<file path="config.mk">
export PLATFORM = asap7
export DESIGN_NAME = branch_predictor
export DESIGN_NICKNAME = d
export VERILOG_FILES = /design/src/rtl/branch_predictor.sv
export SDC_FILE = /design/constraint.sdc
export NUM_CORES = 2
export LEC_CHECK = 0
export BUFFER_PORTS_ARGS = -buffer_cell BUFx3_ASAP7_75t_R
export CAP_MARGIN = 20
export CELL_PAD_IN_SITES_DETAIL_PLACEMENT = 1
export CELL_PAD_IN_SITES_GLOBAL_PLACEMENT = 1
export CORE_UTILIZATION = 50
export CORNER = BC
export DETAILED_ROUTE_END_ITERATION = 10
export PLACE_DENSITY_LB_ADDON = 0.05
export SYNTH_ARGS = -nofsm -noshare
export SYNTH_HDL_FRONTEND = slang
export SYNTH_SLANG_ARGS = --single-unit
</file>
<file path="constraint.sdc">
# times in ps, capacitances in fF
create_clock -name clk -period 505 [get_ports clk]
set_input_delay 101 -clock clk [delete_from_list [all_inputs] [get_ports clk]]
set_output_delay 101 -clock clk [all_outputs]
set_load 0.5 [all_outputs]
</file>
<file path="src/rtl/branch_predictor.sv">
// Fetch-stage branch predictor: direct-mapped BTB plus saturating-counter PHT,
// bimodal or gshare indexed, trained from the resolved transfer in Memory.
module branch_predictor #(
    parameter int XLEN        = 32,
    parameter int BTB_ENTRIES = 16,
    parameter int PHT_ENTRIES = 64,
    parameter int CNTR_BITS   = 2,
    parameter int MODE        = 0,
    parameter int STAT_W      = 32
) (
    input  logic              clk,
    input  logic              reset,
    input  logic [XLEN-1:0]   pcF,
    output logic              predTakenF,
    output logic [XLEN-1:0]   predTargetF,
    input  logic              updEn,
    input  logic [XLEN-1:0]   updPc,
    input  logic              updTaken,
    input  logic              updUncond,
    input  logic [XLEN-1:0]   updTarget,
    input  logic              updPredTaken,
    input  logic [XLEN-1:0]   updPredTarget,
    input  logic              flush,
    output logic              mispredictM,
    output logic [XLEN-1:0]   redirectM,
    output logic [STAT_W-1:0] branchCount,
    output logic [STAT_W-1:0] mispredCount
);

    localparam int IW = $clog2(BTB_ENTRIES);
    localparam int PW = $clog2(PHT_ENTRIES);
    localparam int TW = XLEN - IW - 2;
    localparam logic [CNTR_BITS-1:0] CNTR_INIT = CNTR_BITS'((2 ** (CNTR_BITS - 1)) - 1);
    localparam logic [CNTR_BITS-1:0] CNTR_MAX  = {CNTR_BITS{1'b1}};
    localparam logic [XLEN-1:0]      PC_STEP   = XLEN'(3'd4);

    logic [BTB_ENTRIES-1:0] btbValid_r;
    logic [BTB_ENTRIES-1:0] btbUncond_r;
    logic [TW-1:0]          btbTag_r    [BTB_ENTRIES];
    logic [XLEN-1:0]        btbTarget_r [BTB_ENTRIES];
    logic [CNTR_BITS-1:0]   pht_r       [PHT_ENTRIES];
    logic [PW-1:0]          ghr_r;

    logic [IW-1:0]        lkIdx_s;
    logic [TW-1:0]        lkTag_s;
    logic [PW-1:0]        lkPhtIdx_s;
    logic [IW-1:0]        upIdx_s;
    logic [TW-1:0]        upTag_s;
    logic [PW-1:0]        upPhtIdx_s;
    logic [PW-1:0]        histMask_s;
    logic [PW-1:0]        ghrNext_s;
    logic [CNTR_BITS-1:0] cntNext_s;
    logic                 lkHit_s;
    logic                 accept_s;
    logic                 unusedBits_s;

    function automatic logic [CNTR_BITS-1:0] satInc(input logic [CNTR_BITS-1:0] c);
        if (c == CNTR_MAX) begin
            satInc = c;
        end else begin
            satInc = c + CNTR_BITS'(1'b1);
        end
    endfunction

    function automatic logic [CNTR_BITS-1:0] satDec(input logic [CNTR_BITS-1:0] c);
        if (c == {CNTR_BITS{1'b0}}) begin
            satDec = c;
        end else begin
            satDec = c - CNTR_BITS'(1'b1);
        end
    endfunction

    // Fetch and Memory PCs share the same word-aligned field layout.
    assign histMask_s   = (MODE == 1) ? ghr_r : {PW{1'b0}};
    assign lkIdx_s      = pcF[IW+1:2];
    assign lkTag_s      = pcF[XLEN-1:IW+2];
    assign lkPhtIdx_s   = pcF[PW+1:2] ^ histMask_s;
    assign upIdx_s      = updPc[IW+1:2];
    assign upTag_s      = updPc[XLEN-1:IW+2];
    assign upPhtIdx_s   = updPc[PW+1:2] ^ histMask_s;
    assign ghrNext_s    = PW'({ghr_r, updTaken});
    assign accept_s     = updEn & ~flush;
    assign unusedBits_s = ^{pcF[1:0], updPc[1:0]};

    // Zero-latency lookup; reads pre-update contents, no bypass from Memory.
    always_comb begin
        lkHit_s    = btbValid_r[lkIdx_s] & (btbTag_r[lkIdx_s] == lkTag_s);
        predTakenF = lkHit_s & (btbUncond_r[lkIdx_s] | pht_r[lkPhtIdx_s][CNTR_BITS-1]);
        if (predTakenF) begin
            predTargetF = btbTarget_r[lkIdx_s];
        end else begin
            predTargetF = pcF + PC_STEP;
        end
    end

    // Resolution check against the prediction carried down from Fetch.
    always_comb begin
        mispredictM = updEn & ((updPredTaken != updTaken) |
                               (updTaken & (updPredTarget != updTarget)));
        if (updTaken) begin
            redirectM = updTarget;
        end else begin
            redirectM = updPc + PC_STEP;
        end
        if (updTaken) begin
            cntNext_s = satInc(pht_r[upPhtIdx_s]);
        end else begin
            cntNext_s = satDec(pht_r[upPhtIdx_s]);
        end
    end

    // BTB valid/kind bits; flush wins over a simultaneous allocation.
    always_ff @(posedge clk or negedge reset) begin
        if (!reset) begin
            btbValid_r  <= {BTB_ENTRIES{1'b0}};
            btbUncond_r <= {BTB_ENTRIES{1'b0}};
        end else if (flush) begin
            btbValid_r <= {BTB_ENTRIES{1'b0}};
        end else if (accept_s && updTaken) begin
            btbValid_r[upIdx_s]  <= 1'b1;
            btbUncond_r[upIdx_s] <= updUncond;
        end
    end

    // BTB payload; stale contents are harmless while the valid bit is clear.
    always_ff @(posedge clk) begin
        if (accept_s && updTaken) begin
            btbTag_r[upIdx_s]    <= upTag_s;
            btbTarget_r[upIdx_s] <= updTarget;
        end
    end

    // Direction state trains on conditional branches only; jumps leave it alone.
    always_ff @(posedge clk or negedge reset) begin
        if (!reset) begin
            for (int i = 0; i < PHT_ENTRIES; i++) begin
                pht_r[i] <= CNTR_INIT;
            end
            ghr_r <= {PW{1'b0}};
        end else if (accept_s && !updUncond) begin
            pht_r[upPhtIdx_s] <= cntNext_s;
            ghr_r             <= ghrNext_s;
        end
    end

    // Wrapping statistics over accepted updates.
    always_ff @(posedge clk or negedge reset) begin
        if (!reset) begin
            branchCount  <= {STAT_W{1'b0}};
            mispredCount <= {STAT_W{1'b0}};
        end else if (accept_s) begin
            branchCount <= branchCount + STAT_W'(1'b1);
            if (mispredictM) begin
                mispredCount <= mispredCount + STAT_W'(1'b1);
            end
        end
    end

endmodule

</file>
==> results.md <==
- Status: finished with violations
- Violated checks: setup timing
- Max Slew Vio Count: 0
- Switching share of power: 0.2786
- Post-route design area: 904.3 um2
- Ant. Diodes: 0
- Yosys warns: 1
- Setup CP Type: in2out
- Worst-margin pin slew: 297.3 ps
- Crit. End Element: primary output
- DP Area: 873.5 um2
- Power Density: 10,450 nW/um2
- Total number of vias: 63,217
- # fillers: 11,571
- Reg area: 355.5 um2
- Worst Setup Slack, final: -12.14 ps
- Critical Path Start Type: primary input
- Die W: 43.13 um
- # IOs: 265
- Clock share of power: 0.282
- Final setup fails: 33
- Sw Pwr: 2.633 mW
- DIE AREA: 1860 um2
- Crit path max fanout: 81
- Final hold violations: 0
- Mapped Cells: 6,701
- Clock Tree Root: BUFx8
- CTS HTree Levels: 2
- Setup tns final: -278.9 ps
- Max transition margin: 0.07080
- DR WL/cell: 3.396 um
- Required @ worst endpoint: 404 ps
- Initial core utilization: 0.5014
- Share of layout cells above drive strength 1: 0.2345
- GRT overflow: 0
- CP max-delay cell: OA211x2
- Register area share after synthesis: 0.4204
- Most common cell on crit path: BUFx6f
- GRT Util Overall: 0.1548
- Largest net degree at the start of global routing: 101
- Core area: 1687 um2
- Vias in the first global route: 55,372
- PortBufs: 264
- Max Cap Viol: 0
- RePlAce Congestion: 0.5908
- Worst EP arrival: 416 ps
- Cell variety after synth: 46
- DR DRC count: 0
- Num Clock Sinks: 1,152
- Starting DRC count in detailed routing: 1,657
- Post-route minimum period: 517.1 ps
- Maximum vdd drop: 0.004704 V
- Cells along the critical path: BUFx8 -> BUFx6f -> BUFx6f -> OA211x2 -> OR3x1 -> AND3x1 -> NOR2x1 -> OAI21x1 -> BUFx3
- WHS: 15.86 ps
- FFs w/ async S/R, synth: 0.1944
- Final ANT Viol Nets: 0
- P_int: 6.815 mW
- Synth Flop Type: DFFHQNx1
- Top cell type's share of synthesized area: 0.3200
- Worst min-delay path class: in2async
- Syn Area/Cell: 0.1262 um2
- Clock-pin transition on the worst setup and hold timing paths: 15 ps
- Via density: 8.626
- Unrepaired setup endpoints after global routing: yes
- # rows: 152
- Area of the multi-input gates: 419.5 um2
- CTS buffer count: 60
- Fmax: 1.934 GHz
- Hold buffers post-CTS: 0
- DPL Wire Length: 16,370 um
- Synth top area cells: DFFHQNx1, AO21x1, DFFASRHQNx1
- Yosys top cell by area: DFFHQNx1
- First drt pass iteration count: 5
- Routed wire length: 24,890 um
- Fin util: 0.5362
- Final nets: 7,034
- CTS tree: built
- Global-route wire length before repair: 35,280 um
- Combinational group share of total power: 0.224
- CTS Buffer Depth: 3
- Cell leakage power: 562.8 nW
- Flop pwr share: 0.494
- Worst path max stage delay: 66 ps
- Area delta synth->final: 6.931%
- Clock skew: 10.51 ps
- FF+latch count, synth: 1,152
- Period utilization: 1.024
- Area of the mapped netlist: 845.7 um2
- Die Ht: 43.13 um
- Worst-Skew Late Latency: 91 ps
- Reg-to-reg slack, setup: 178 ps
==> cell families (layout without fill, tap and decap cells) <==
logic type | Yosys count | count (layout) | share of synthesized area
buf+inv | 1202 | 1226 | 0.08467
flops | 1152 | 1152 | 0.4204
xor+xnor | 141 | 141 | 0.02676
other cells | 1 | 224 | 0.00005172
fa+ha+maj | 2 | 2 | 0.0003103
simple gates | 2266 | 2266 | 0.2394
compound gates | 1937 | 1937 | 0.2284
==> flip-flops by register name, indices dropped and copies added (netlist names) <==
signal        cells
btbTarget_r     512
btbTag_r        416
pht_r           128
branchCount      32
mispredCount     32
btbUncond_r      16
btbValid_r       16
==> metrics by stage <==
step / total power [mW] / cells / worst slack [ps]
2_1_floorplan: 6.490 / 6924 / 34.04
3_3_place_gp: 6.829 / 7202 / -19.90
3_5_place_dp: 6.852 / 7202 / -22.39
4_1_cts: 9.455 / 7327 / 0.08871
5_1_grt: 9.674 / 7329 / -11.04
6_report: 9.449 / 7329 / -12.14
==> cell type report <==
class                      count  area share
tap                          381     0.01229
timing repair buffer         543     0.06286
clock buffer                  95     0.02743
multi-input combinational   4346      0.4639
sequential                  1152      0.3932
clock inverter                16    0.001645
inverter                     572     0.02789
tie                          224     0.01083
==> cell usage in the layout (no fill, tap or decap), drive strengths merged, types with 12 or more instances in the layout <==
cell	count
AO21	1228
DFFHQN	928
NOR2	805
BUF	638
INV	587
NAND2	546
OA211	487
AND3	415
DFFASRHQN	224
TIEHI	224
OR3	210
AND2	149
XNOR2	97
OA21	63
OAI21	49
OR2	48
XOR2	44
AND4	33
OA33	30
OR4	23
AO32	17
NAND3	14
AND5	13
AO22	12
==> Yosys cell counts (30+ instances only) <==
| cell type | count |
|---|---|
| DFFASRHQNx1 | 224 |
| DFFHQNx1 | 928 |
| OA21x2 | 63 |
| AND4x1 | 31 |
| OAI21x1 | 49 |
| OR3x1 | 210 |
| NAND2x1 | 546 |
| XOR2x2 | 43 |
| OR2x2 | 48 |
| XNOR2x2 | 97 |
| AND2x2 | 149 |
| BUFx2 | 606 |
| OA33x2 | 30 |
| AO21x1 | 1227 |
| AND3x1 | 415 |
| OA211x2 | 487 |
| NOR2x1 | 805 |
| INVx1 | 569 |
==> worst max-delay path, delay by kind of cell <==
| kind | cells | cell delay (ps) |
|---|---|---|
| AOI/OAI and AO/OA | 2 | 75 |
| buffers and inverters | 4 | 84 |
| and+or+nand+nor | 3 | 50 |
==> repair_timing <==
action | in CTS | in global routing
resized for setup | 43 | 7
setup buffers | 6 | 0
pin swaps | 8 | 11
gates cloned | 8 | 1
endpoints found under the setup margin | 33 | 33
==> worst paths after layout <==
path / startpoint / endpoint / cells past startpoint
max reg2reg: mispredCount[8] / mispredCount[31] / 9
max: pcF[2] / predTargetF[25] / 9
min in group clk: flush / btbValid_r[10] / 2
min reg2reg: btbValid_r[10] / btbValid_r[10] / 1
max in group asynchronous: reset / pht_r[104] / 3
min: reset / branchCount[20] / 1
==> power by group through the flow <==
stage | Combinational [mW] | Sequential [mW] | Clock [mW]
after floorplan | 1.77 | 4.72 | 0
after global placement | 2.06 | 4.77 | 0
after detailed placement | 2.08 | 4.77 | 0
after CTS | 2.11 | 4.67 | 2.68
after global routing | 2.21 | 4.69 | 2.78
final | 2.12 | 4.67 | 2.67
==> per-layer routing <==
layer  wire (um)  vias up  global-route usage
M4          2610      376             0.03265
M2          9690    36467              0.3826
M5           518        6             0.02112
M1             -    22575                   -
M3         12050     3793              0.3179
M7             0        -                   0
M6            19        0                   0
No activity file was read; power rests on OpenSTA's default activity.
